<file path="src/rtl/spi_pkg.sv">
// Shared types for the SPI slave shift register: mode encodings, FSM states, width default.
package spi_pkg;
  localparam int DATA_WIDTH_DEF = 8;

  // Encoded as {cpol, cpha}
  typedef enum logic [1:0] {
    MODE0 = 2'b00,
    MODE1 = 2'b01,
    MODE2 = 2'b10,
    MODE3 = 2'b11
  } spi_mode_t;

  typedef enum logic {
    IDLE   = 1'b0,
    ACTIVE = 1'b1
  } spi_state_t;
endpackage

</file>
<file path="src/rtl/spi_sync_edge.sv">
// N-flop pin synchroniser with single-cycle rise/fall pulses on the synced value.
module spi_sync_edge #(
  parameter int   STAGES  = 2,
  parameter logic RST_VAL = 1'b0
) (
  input  logic clk,
  input  logic rst,
  input  logic d,
  output logic q,
  output logic rise,
  output logic fall
);
  logic [STAGES-1:0] sync_q, sync_d;
  logic              prev_q, prev_d;

  always_comb begin
    sync_d = {sync_q[STAGES-2:0], d};
    prev_d = sync_q[STAGES-1];
  end

  always_ff @(posedge clk or posedge rst) begin
    if (rst) begin
      sync_q <= {STAGES{RST_VAL}};
      prev_q <= RST_VAL;
    end else begin
      sync_q <= sync_d;
      prev_q <= prev_d;
    end
  end

  assign q    = sync_q[STAGES-1];
  assign rise = q & ~prev_q;
  assign fall = ~q & prev_q;
endmodule

</file>
<file path="src/rtl/spi_slave_shift_register.sv">
// SPI slave byte shifter in the pclk domain: oversampled pins, all CPOL/CPHA modes,
// MSB/LSB order, single-entry tx buffer and rx holding register with sticky flags.
module spi_slave_shift_register
  import spi_pkg::*;
#(
  parameter int DATA_WIDTH  = DATA_WIDTH_DEF,
  parameter int SYNC_STAGES = 2,
  parameter logic [DATA_WIDTH-1:0] DEFAULT_TX = {DATA_WIDTH{1'b1}}
) (
  input  logic                  pclk,
  input  logic                  preset,
  input  logic                  cpol,
  input  logic                  cpha,
  input  logic                  lsbfe,
  input  logic                  sclk,
  input  logic                  ss,
  input  logic                  mosi,
  output logic                  miso,
  output logic                  miso_oe,
  input  logic [DATA_WIDTH-1:0] tx_data,
  input  logic                  tx_valid,
  output logic                  tx_ready,
  output logic [DATA_WIDTH-1:0] rx_data,
  output logic                  rx_valid,
  input  logic                  rx_ack,
  input  logic                  clr_status,
  output logic                  overrun,
  output logic                  underrun,
  output logic                  busy
);
  localparam int CW = (DATA_WIDTH > 1) ? $clog2(DATA_WIDTH) : 1;
  localparam logic [CW-1:0] LAST = CW'(DATA_WIDTH - 1);

  logic sclk_s, sclk_rise, sclk_fall;
  logic ss_s, ss_rise, ss_fall;

  spi_sync_edge #(.STAGES(SYNC_STAGES), .RST_VAL(1'b0)) u_sclk_sync (
    .clk(pclk), .rst(preset), .d(sclk), .q(sclk_s), .rise(sclk_rise), .fall(sclk_fall)
  );
  // ss idles high so reset must not fabricate a falling edge
  spi_sync_edge #(.STAGES(SYNC_STAGES), .RST_VAL(1'b1)) u_ss_sync (
    .clk(pclk), .rst(preset), .d(ss), .q(ss_s), .rise(ss_rise), .fall(ss_fall)
  );

  logic [SYNC_STAGES-1:0] mosi_sync_q, mosi_sync_d;
  logic                   mosi_s;
  assign mosi_s = mosi_sync_q[SYNC_STAGES-1];

  spi_state_t            state_q, state_d;
  logic [CW-1:0]         bit_cnt_q, bit_cnt_d;
  logic [DATA_WIDTH-1:0] shreg_q, shreg_d;
  logic [DATA_WIDTH-1:0] rx_sh_q, rx_sh_d, rx_next;
  logic [DATA_WIDTH-1:0] rx_data_q, rx_data_d;
  logic [DATA_WIDTH-1:0] tx_buf_q, tx_buf_d;
  logic                  tx_full_q, tx_full_d;
  logic                  rx_valid_q, rx_valid_d;
  logic                  overrun_q, overrun_d;
  logic                  underrun_q, underrun_d;
  logic                  miso_oe_q, miso_oe_d;

  spi_mode_t mode;
  logic      sample_on_lead, lead, trail, samp_edge, shift_edge;
  logic      frame_start, in_frame, load, shift, sample, last_bit;

  assign mode           = spi_mode_t'({cpol, cpha});
  assign sample_on_lead = (mode == MODE0) || (mode == MODE2);
  assign lead           = cpol ? sclk_fall : sclk_rise;
  assign trail          = cpol ? sclk_rise : sclk_fall;
  assign samp_edge      = sample_on_lead ? lead  : trail;
  assign shift_edge     = sample_on_lead ? trail : lead;

  assign frame_start = (state_q == IDLE) && ss_fall;
  assign in_frame    = (state_q == ACTIVE) && !ss_rise;
  // A shift edge at bit_cnt==0 is a byte boundary: reload instead of shifting
  assign load     = (frame_start && sample_on_lead) || (in_frame && shift_edge && bit_cnt_q == '0);
  assign shift    = in_frame && shift_edge && bit_cnt_q != '0;
  assign sample   = in_frame && samp_edge;
  assign last_bit = sample && (bit_cnt_q == LAST);

  always_comb begin
    mosi_sync_d = {mosi_sync_q[SYNC_STAGES-2:0], mosi};
    state_d     = state_q;
    bit_cnt_d   = bit_cnt_q;
    shreg_d     = shreg_q;
    rx_sh_d     = rx_sh_q;
    rx_data_d   = rx_data_q;
    rx_valid_d  = rx_valid_q;
    tx_buf_d    = tx_buf_q;
    tx_full_d   = tx_full_q;
    overrun_d   = overrun_q  & ~clr_status;
    underrun_d  = underrun_q & ~clr_status;
    rx_next     = lsbfe ? {mosi_s, rx_sh_q[DATA_WIDTH-1:1]} : {rx_sh_q[DATA_WIDTH-2:0], mosi_s};

    if (frame_start) state_d = ACTIVE;
    if (state_q == ACTIVE && ss_rise) begin
      state_d   = IDLE;
      bit_cnt_d = '0;
    end

    if (rx_ack) rx_valid_d = 1'b0;
    if (sample) begin
      rx_sh_d = rx_next;
      if (last_bit) begin
        rx_data_d  = rx_next;
        rx_valid_d = 1'b1;
        bit_cnt_d  = '0;
        if (rx_valid_q && !rx_ack) overrun_d = 1'b1;
      end else begin
        bit_cnt_d = bit_cnt_q + CW'(1);
      end
    end

    if (shift) shreg_d = lsbfe ? (shreg_q >> 1) : (shreg_q << 1);
    if (load) begin
      if (tx_full_q) begin
        shreg_d   = tx_buf_q;
        tx_full_d = 1'b0;
      end else begin
        shreg_d    = DEFAULT_TX;
        underrun_d = 1'b1;
      end
    end
    // Uses the pre-load fullness, so a write coinciding with an empty load lands for the next byte
    if (tx_valid && !tx_full_q) begin
      tx_buf_d  = tx_data;
      tx_full_d = 1'b1;
    end

    miso_oe_d = (state_d == ACTIVE);
  end

  always_ff @(posedge pclk or posedge preset) begin
    if (preset) begin
      mosi_sync_q <= '0;
      state_q     <= IDLE;
      bit_cnt_q   <= '0;
      shreg_q     <= '0;
      rx_sh_q     <= '0;
      rx_data_q   <= '0;
      rx_valid_q  <= 1'b0;
      tx_buf_q    <= '0;
      tx_full_q   <= 1'b0;
      overrun_q   <= 1'b0;
      underrun_q  <= 1'b0;
      miso_oe_q   <= 1'b0;
    end else begin
      mosi_sync_q <= mosi_sync_d;
      state_q     <= state_d;
      bit_cnt_q   <= bit_cnt_d;
      shreg_q     <= shreg_d;
      rx_sh_q     <= rx_sh_d;
      rx_data_q   <= rx_data_d;
      rx_valid_q  <= rx_valid_d;
      tx_buf_q    <= tx_buf_d;
      tx_full_q   <= tx_full_d;
      overrun_q   <= overrun_d;
      underrun_q  <= underrun_d;
      miso_oe_q   <= miso_oe_d;
    end
  end

  assign miso     = lsbfe ? shreg_q[0] : shreg_q[DATA_WIDTH-1];
  assign miso_oe  = miso_oe_q;
  assign tx_ready = ~tx_full_q;
  assign rx_data  = rx_data_q;
  assign rx_valid = rx_valid_q;
  assign overrun  = overrun_q;
  assign underrun = underrun_q;
  assign busy     = (state_q == ACTIVE);
endmodule

</file>
<file path="config.mk">
export PLATFORM = asap7
export DESIGN_NAME = spi_slave_shift_register
export DESIGN_NICKNAME = d
export VERILOG_FILES = /design/src/rtl/spi_pkg.sv /design/src/rtl/spi_sync_edge.sv /design/src/rtl/spi_slave_shift_register.sv
export SDC_FILE = /design/constraint.sdc
export NUM_CORES = 1
export LEC_CHECK = 0
export ABC_CLOCK_PERIOD_IN_PS = 750
export BUFFER_PORTS_ARGS = -buffer_cell BUFx2_ASAP7_75t_R
export CORE_MARGIN = 0.5
export CORE_UTILIZATION = 60
export CORNER = TC
export CTS_CLUSTER_SIZE = 12
export DETAILED_ROUTE_END_ITERATION = 8
export GPL_ROUTABILITY_DRIVEN = 1
export PLACE_DENSITY_LB_ADDON = 0.25
export SLEW_MARGIN = 20
export SYNTH_ARGS = -nofsm -noshare
export SYNTH_HDL_FRONTEND = slang
export SYNTH_SLANG_ARGS = --single-unit
</file>
<file path="constraint.sdc">
# times in ps, capacitances in fF
create_clock -name pclk -period 750 [get_ports pclk]
set_input_delay 75 -clock pclk [delete_from_list [all_inputs] [get_ports pclk]]
set_output_delay 75 -clock pclk [all_outputs]
set_load 0.5 [all_outputs]
</file>
==> out/results.txt, run 1 <==
Crit share post-route = 0.409
First-pass GRT wire length = 931 um
CTS resizes = 0
Most frequent cells in the layout = DFFASRHQNx1, TIEHIx1, BUFx2
Tmin final = 307 ps
Area leader, netlist = DFFASRHQNx1
Final number of max-transition violations = 0
Largest net degree at the start of global routing = 49
Critical Path Slowest Stage Cell = AND4x1
DR vias/cell = 6.19
Root Buffer = BUFx2
DRC viols = 0
Layout cell share with drive strength beyond 1 = 0.263
Max Buffers Root-to-Sink = 2
P_int = 0.177 mW
Clock share of power = 0.147
YS warnings = 1
Final hold vios = 0
Hold_buf cts = 0
CP required = 790 ps
Setup violations, final = 0
NetSw = 0.0959 mW
Core Area = 57.6 um2
Critical path capture point type = flop
Postcts setup bufs = 0
Setup crit start kind = flop
Clock sink count = 48
Top post-synthesis cells by area = DFFASRHQNx1, OAI21x1, AO21x1
Total of max-cap violations = 0
Distinct cells, synth = 27
Reg clk slew, reported paths = 43 ps
Initial Util = 0.615
Die Area = 75.4 um2
Rel. slew slack = 0.282
Antenna violation net count after detailed routing = 0
CTS tree = built
Sequential share of power = 0.463
Seq cells post-synth = 48
Layout Area Growth over Synthesis = 16.7%
Dpl cell area = 40.5 um2
Logic pwr share = 0.390
Status = finished, final reports clean
Net Sw Frac = 0.351
Power Total = 0.273 mW
Critical setup path kind = flop to flop
Synthesized netlist cell count = 242
Clock Skews = 5.86 ps
Total track usage = 0.0954
Placer congestion estimate = 0.558
Cts bufs inserted = 5
Share of the synthesized area in the top cell type = 0.514
Least-Margin Pin Slew = 230 ps
Drt pass-1 iters = 2
Crit path buffers/inverters = 1
H-tree depth = 2
Worst VDD drop = 1680 uV
Critical Path Fanout Max = 19
CP Cell Sequence = INVx1 > AND4x1 > NOR2x1 > AO21x1 > OAI21x1
Initial drt markers = 51
Worst EP arrival = 347 ps
Pwr dens = 6600 nW/um2
Syn Std Cell Area = 35.4 um2
Via count = 2,321
Layout Nets = 337
Leakage power = 25.5 nW
Worst path max stage delay = 87 ps
Vias in the first global route = 2,193
Delay-heaviest family, CP = simple AND/OR/NAND/NOR gates
Fin util = 0.718
Diode count = 0
Unrepaired setup endpoints after global routing = no
Grt total ovfl = 0
Dpl hpwl = 397 um
Routed WL per cell = 1.45 um
Fin Setup TNS = 0 ps
Row count = 28
Clock Latency Late Sink = 57 ps
Hold_ws = 10.4 ps
Worst hold path class = input pin to flop
Die height = 8.68 um
Sequential fraction of the synthesis area = 0.514
Io pins = 34
Die Width = 8.68 um
Avg Cell Area, Syn = 0.146 um2
Finished Cell Area = 41.3 um2
Final wirelength = 543 um
FILL cells = 305
Buffers on Ports = 33
Fmax = 3260 MHz
metrics by stage:
step | std cells | setup slack, ps
after floorplan | 289 | 470
after global placement | 367 | 414
after detailed placement | 367 | 410
after CTS | 375 | 445
final | 375 | 443
after global routing | 375 | 432
cells in the mapped netlist:
library cell / instances
AND2x2: 18
AND3x1: 1
AND4x1: 1
AO21x1: 24
AO221x1: 1
AO22x2: 1
AO32x1: 1
AOI211x1: 1
AOI21x1: 3
BUFx2: 9
BUFx4f: 1
BUFx6f: 2
DFFASRHQNx1: 48
INVx1: 35
MAJx2: 1
NAND2x1: 20
NOR2x1: 1
NOR2x2: 2
OA211x2: 6
OA21x2: 11
OAI21x1: 27
OR2x2: 1
OR3x1: 22
OR4x1: 2
TIEHIx1: 1
XNOR2x1: 1
XOR2x2: 1
power by group through the flow:
stage	Clock, mW	Sequential [mW]	Combinational (mW)
6_report	0.0400	0.127	0.106
2_1_floorplan	0	0.124	0.0971
5_1_grt	0.0425	0.129	0.112
3_5_place_dp	0	0.129	0.106
4_1_cts	0.0402	0.127	0.107
3_3_place_gp	0	0.129	0.105
worst register-to-register path, stage delays in order (launching register included):
cell and delay, ps:
DFFASRHQNx1 73, INVx1 21, AND4x1 87, NOR2x1 61, AO21x1 37, OAI21x1 13
final cells by class:
type                       instances  area (um2)  share of cell area
tap                               56        1.63              0.0395
clock buffer                       7       0.714              0.0173
tie                               48        2.10              0.0508
timing repair buffer              34        2.49              0.0603
clock inverter                     1      0.0729             0.00176
sequential                        48        18.2               0.440
multi-input combinational        146        14.6               0.353
inverter                          35        1.55              0.0374
kinds of logic after synthesis:
kind of cell | synth area share
simple gates | 0.172
fa+ha+maj | 0.00371
flops | 0.514
compound gates | 0.226
other cells | 0.00124
xor+xnor | 0.00947
buf+inv | 0.0733
state kept, by name (all words and copies together) (netlist names), 2 cells and up:
name / cells
u_ss_sync.sync_q: 2
bit_cnt_q: 3
shreg_q: 8
tx_buf_q: 8
rx_sh_q: 8
u_sclk_sync.sync_q: 2
rx_data: 8
mosi_sync_q: 2
metal layers:
layer / global-route usage / vias up / routed length [um]
M7: 0 / - / 0
M2: 0.232 / 1268 / 209
M1: - / 896 / -
M5: 0.0238 / 0 / 11
M4: 0.0314 / 20 / 50
M6: 0 / 0 / 0
M3: 0.184 / 137 / 272
worst paths after layout:
check	start	to	slack, ps	cells past startpoint
worst min register to register	mosi_sync_q[0]	mosi_sync_q[1]	46	1
worst min-delay path	ss	u_ss_sync.sync_q[0]	10	1
max in group asynchronous	preset	u_ss_sync.prev_q	601	2
min in group asynchronous	preset	miso_oe	52	2
worst max-delay path	u_ss_sync.prev_q	shreg_q[2]	443	5
worst max register to register	u_ss_sync.prev_q	shreg_q[2]	443	5
(Power assumes the default switching activity.)
==> inputs of run 2 (changes only) <==
ABC_CLOCK_PERIOD_IN_PS = 260   (was 750)
CORE_UTILIZATION = 52   (was 60)
clock period = 260 ps   (was 750 ps; I/O delays follow)
==> out/results.txt, run 2 (synthesized netlist as in run 1, its figures left out) <==
Fmax = 3860 MHz (was 3260 MHz)
Pwr dens = 18,200 nW/um2 (was 6600 nW/um2)
Hold path startpoint = rx_ack (was ss)
Critical Path Fanout Max = 17 (was 19)
Placer congestion estimate = 0.557 (was 0.558)
Setup violations, final = 0 (unchanged)
FF-to-FF End = rx_data[1] (was shreg_q[2])
Post-Layout Cell Count = 419 (was 375)
Clock Latency Late Sink = 56 ps (was 57 ps)
Dpl hpwl = 434 um (was 397 um)
Max Buffers Root-to-Sink = 2 (unchanged)
Via count = 2,522 (was 2,321)
Finished Cell Area = 44.8 um2 (was 41.3 um2)
Layout Area Growth over Synthesis = 26.5% (was 16.7%)
CTS tree = built (unchanged)
Antenna violation net count after detailed routing = 0 (unchanged)
DR vias/cell = 6.02 (was 6.19)
Cts bufs inserted = 5 (unchanged)
Least-Margin Pin Slew = 116 ps (was 230 ps)
Status = finished, final reports clean (unchanged)
WL M4 = 45 um (was 50 um)
Root Buffer = BUFx2 (unchanged)
Clock sink count = 48 (unchanged)
Clock share of power = 0.141 (was 0.147)
Unrepaired setup endpoints after global routing = yes (was no)
P_int = 0.529 mW (was 0.177 mW)
Rel. slew slack = 0.638 (was 0.282)
CP required = 297 ps (was 790 ps)
R2R depth = 7 (was 5)
Setup crit start kind = flop (unchanged)
Setup Slack @ Placement = -1.71 ps (was 410 ps)
Die height = 9.25 um (was 8.68 um)
Dpl cells = 381 (was 367)
Logic pwr share = 0.417 (was 0.390)
Net Sw Frac = 0.350 (was 0.351)
Critical setup path kind = flop to flop (unchanged)
Io pins = 34 (unchanged)
Worst VDD drop = 3950 uV (was 1680 uV)
Layout cell share with drive strength beyond 1 = 0.348 (was 0.263)
Final worst-path setup slack = 0.670 ps (was 443 ps)
Tmin final = 259 ps (was 307 ps)
Critical path capture point type = flop (unchanged)
Routed WL per cell = 1.46 um (was 1.45 um)
NetSw = 0.285 mW (was 0.0959 mW)
Core Area = 66.5 um2 (was 57.6 um2)
Hold_ws = 2.69 ps (was 10.4 ps)
First-pass GRT wire length = 1020 um (was 931 um)
Initial drt markers = 65 (was 51)
Total track usage = 0.0916 (was 0.0954)
Die Area = 85.6 um2 (was 75.4 um2)
Leakage power = 29.7 nW (was 25.5 nW)
M2 WL = 236 um (was 209 um)
M3 Wirelength = 315 um (was 272 um)
Final number of max-transition violations = 0 (unchanged)
Row count = 30 (was 28)
Most frequent cells in the layout = BUFx2, DFFASRHQNx1, TIEHIx1 (was DFFASRHQNx1, TIEHIx1, BUFx2)
Vias in the first global route = 2,376 (was 2,193)
Reg clk slew, reported paths = 42 ps (was 43 ps)
Layout Nets = 377 (was 337)
Crit share post-route = 0.997 (was 0.409)
DRC viols = 0 (unchanged)
Die Width = 9.25 um (was 8.68 um)
Largest net degree at the start of global routing = 19 (was 49)
Power Total = 0.814 mW (was 0.273 mW)
Worst EP arrival = 297 ps (was 347 ps)
Total of max-cap violations = 0 (unchanged)
Sequential share of power = 0.442 (was 0.463)
Initial Util = 0.533 (was 0.615)
Diode count = 0 (unchanged)
Hold path endpoint = rx_valid (was u_ss_sync.sync_q[0])
Hold Crit Depth = 4 (was 1)
Grt total ovfl = 0 (unchanged)
DR top layer = M5 (unchanged)
Final hold vios = 0 (unchanged)
Dpl cell area = 41.7 um2 (was 40.5 um2)
Most common cell after layout, fill and taps aside = BUFx2
Worst hold path class = input pin to flop (unchanged)
H-tree depth = 2 (unchanged)
Final wirelength = 612 um (was 543 um)
R2r startpoint = u_sclk_sync.sync_q[1] (was u_ss_sync.prev_q)
Drt pass-1 iters = 2 (unchanged)
Buffers on Ports = 33 (unchanged)
Reg2reg setup slack = 0.7 ps (was 443 ps)
Clock Skews = 6.22 ps (was 5.86 ps)
## run 2: cell count changes in the layout (fill, tap and decap cells not counted)
cell and change:
BUFx2 +28, BUFx3 +8, BUFx6f +4, INVx1 -1, INVx2 +1
## run 2: per-stage QoR
step / TNS (ps) / utilization
2_1_floorplan: 0 / -
6_report: 0 / 0.674
5_1_grt: -3.40 / 0.674
3_3_place_gp: 0 / 0.627
4_1_cts: 0 / 0.665
3_5_place_dp: -6.00 / 0.627
## run 2: how the worst max path moves through the flow
stage / from / to / slack, ps / cells past startpoint
floorplan: u_sclk_sync.sync_q[1] / rx_data[0] / 7 / 7
global placement: u_sclk_sync.sync_q[1] / rx_sh_q[1] / 4 / 7
detailed placement: u_sclk_sync.sync_q[1] / rx_sh_q[3] / -2 / 7
CTS: u_sclk_sync.sync_q[1] / rx_sh_q[5] / 4 / 6
global route: u_sclk_sync.prev_q / rx_sh_q[5] / -1 / 6
finish: u_sclk_sync.sync_q[1] / rx_data[1] / 0.7 / 7
## run 2: critical path: stages (launching register included)
cell         delay (ps)
DFFASRHQNx1          78
INVx2                17
OR3x1                21
AO221x1              30
BUFx6f               28
NOR2x2               20
BUFx6f               27
OAI21x1              13
## run 2: area by class of cell
type	instances	area (um2)
multi-input cells	146	14.6
clock inverters	1	0.0729
fillers	368	21.7
inverters	35	1.56
flip-flops and latches	48	18.2
tie cells	48	2.10
clock buffers	7	0.714
repair buffers	74	5.82
well taps	60	1.75
## run 2: per-layer routing
layer / track usage / vias up
M5: 0.0237 / 0
M6: 0 / 0
M7: 0 / -
M4: 0.0260 / 22
M2: 0.217 / 1399
M3: 0.183 / 125
M1: - / 976
## run 2: power by group through the flow
stage | sequential (mW) | clock, mW | combinational [mW]
6_report | 0.359 | 0.115 | 0.339
5_1_grt | 0.364 | 0.122 | 0.356
4_1_cts | 0.359 | 0.116 | 0.337
3_5_place_dp | 0.366 | 0 | 0.331
3_3_place_gp | 0.366 | 0 | 0.327
2_1_floorplan | 0.357 | 0 | 0.280
## run 2: repair_timing
item	4_1_cts	5_1_grt
hold buffers	21	7
resized for setup	1	2
setup buffers	2	0
endpoints found under the hold margin	29	7
endpoints found under the setup margin	7	14
==> inputs of run 3 (changes only) <==
ABC_CLOCK_PERIOD_IN_PS = 285   (was 260)
BUFFER_PORTS_ARGS = -buffer_cell BUFx3_ASAP7_75t_R   (was -buffer_cell BUFx2_ASAP7_75t_R)
CORE_UTILIZATION = 58   (was 52)
clock period = 285 ps   (was 260 ps; I/O delays follow)
==> out/results.txt, run 3 (synthesized netlist as in run 1, its figures left out) <==
Largest net degree at the start of global routing = 34 (was 19)
Unrepaired setup endpoints after global routing = no (was yes)
Final number of max-transition violations = 0 (unchanged)
Total track usage = 0.0990 (was 0.0916)
Placer congestion estimate = 0.550 (was 0.557)
Die Area = 77.7 um2 (was 85.6 um2)
Drt pass-1 iters = 4 (was 2)
Worst hold path class = input pin to flop (unchanged)
DRC viols = 0 (unchanged)
Die Width = 8.81 um (was 9.25 um)
Dpl cell area = 41.5 um2 (was 41.7 um2)
Tmin final = 278 ps (was 259 ps)
Layout Area Growth over Synthesis = 25.3% (was 26.5%)
Initial drt markers = 27 (was 65)
Fin Setup TNS = 0 ps (unchanged)
Clock sink count = 48 (unchanged)
Dpl hpwl = 415 um (was 434 um)
Postcts setup bufs = 0 (was 2)
Setup crit start kind = flop (unchanged)
Layout Nets = 371 (was 377)
H-tree depth = 2 (unchanged)
R2r startpoint = u_sclk_sync.sync_q[1] (unchanged)
Area of the multi-input gates = 14.7 um2 (was 14.6 um2)
Reg area = 18.2 um2 (unchanged)
Setup violations, final = 0 (unchanged)
Least-Margin Pin Slew = 147 ps (was 116 ps)
Critical Path Fanout Max = 29 (was 17)
First-pass GRT wire length = 983 um (was 1020 um)
Die height = 8.81 um (was 9.25 um)
Rel. slew slack = 0.540 (was 0.638)
Antenna violation net count after detailed routing = 0 (unchanged)
Cts bufs inserted = 5 (unchanged)
Total of max-cap violations = 0 (unchanged)
Vias in the first global route = 2,224 (was 2,376)
Finished Cell Area = 44.4 um2 (was 44.8 um2)
Layout cell share with drive strength beyond 1 = 0.331 (was 0.348)
Worst VDD drop = 3790 uV (was 3950 uV)
Power Total = 0.734 mW (was 0.814 mW)
Pwr dens = 16,500 nW/um2 (was 18,200 nW/um2)
Clock Skews = 6.40 ps (was 6.22 ps)
CP required = 324 ps (was 297 ps)
Row count = 28 (was 30)
Final wirelength = 589 um (was 612 um)
Critical path endpoint = rx_data[2] (was rx_data[1])
Routed WL per cell = 1.44 um (was 1.46 um)
Leakage power = 29.5 nW (was 29.7 nW)
Status = finished, final reports clean (unchanged)
Worst EP arrival = 317 ps (was 297 ps)
Max Buffers Root-to-Sink = 2 (unchanged)
Clock Latency Late Sink = 58 ps (was 56 ps)
Buffers on Ports = 33 (unchanged)
Core Area = 58.4 um2 (was 66.5 um2)
Critical setup path kind = flop to flop (unchanged)
FF-to-FF End = rx_data[2] (was rx_data[1])
Critical path capture point type = flop (unchanged)
Most frequent cells in the layout = DFFASRHQNx1, TIEHIx1, BUFx3 (was BUFx2, DFFASRHQNx1, TIEHIx1)
Grt total ovfl = 0 (unchanged)
Crit path from = u_sclk_sync.sync_q[1] (unchanged)
FILL cells = 293 (was 368)
Reg clk slew, reported paths = 45 ps (was 42 ps)
CTS tree = built (unchanged)
DR vias/cell = 6.07 (was 6.02)
Io pins = 34 (unchanged)
Diode count = 0 (unchanged)
Root Buffer = BUFx2 (unchanged)
Final hold vios = 0 (unchanged)
Crit share post-route = 0.976 (was 0.997)
Reg2reg setup slack = 7 ps (was 0.7 ps)
Via count = 2,483 (was 2,522)
Fmax = 3600 MHz (was 3860 MHz)
R2R depth = 6 (was 7)
Initial Util = 0.607 (was 0.533)
run 3: cell count changes in the layout (fill, tap and decap cells not counted), sizes merged:
cell  before  now
INV       36   37
NOR2       3    4
BUF       81   73
run 3: area by class of cell:
cell class	count	share of cell area
Clock inverter	2	0.00394
Timing Repair Buffer	67	0.124
Multi-Input combinational cell	147	0.331
Tie cell	48	0.0473
Inverter	35	0.0348
Tap cell	56	0.0368
Clock buffer	6	0.0122
Sequential cell	48	0.410
run 3: metal layers:
layer / vias up / track usage / routed length [um]
M1: 966 / - / -
M2: 1363 / 0.237 / 222
M3: 134 / 0.195 / 305
M4: 20 / 0.0299 / 48
M5: 0 / 0.0256 / 12
M6: 0 / 0 / 0
M7: - / 0 / 0
run 3: how the worst min path moves through the flow:
stage               start        endpoint  slack, ps  cells after the start
5_1_grt            rx_ack        rx_valid        0.4                      4
6_report           rx_ack        rx_valid          3                      4
2_1_floorplan        mosi  mosi_sync_q[0]         18                      0
3_3_place_gp         mosi  mosi_sync_q[0]         33                      1
4_1_cts        tx_data[0]     tx_buf_q[0]     0.0001                      3
3_5_place_dp         mosi  mosi_sync_q[0]         33                      1
run 3: stage by stage:
step | hold slack, ps | setup slack, ps | utilization | cells
6_report | 2.52 | 6.85 | 0.760 | 409
3_5_place_dp | 32.6 | 10.8 | 0.711 | 372
3_3_place_gp | 32.6 | 18.6 | 0.711 | 372
5_1_grt | 0.407 | 6.74 | 0.760 | 409
4_1_cts | 0.000104 | 8.55 | 0.750 | 401
2_1_floorplan | 18.1 | 31.7 | - | 289
run 3: repair_timing:
action,4_1_cts,5_1_grt
endpoints found under the setup margin,0,1
hold buffers,21,7
hold endpoints to repair,43,7
gates resized for setup,0,0
run 3: worst max-delay path, cell delays in order (launching register included):
cell,delay (ps)
DFFASRHQNx1,74
INVx1,22
OR3x1,23
AO221x1,30
BUFx6f,32
NOR2x1,46
OAI21x1,20
run 3: where the power goes:
group / leakage [nW] / internal [mW] / total, mW / switching, mW
combinational: 20.1 / 0.164 / 0.305 / 0.141
sequential: 8.56 / 0.275 / 0.329 / 0.0542
clock: 0.784 / 0.0336 / 0.100 / 0.0665
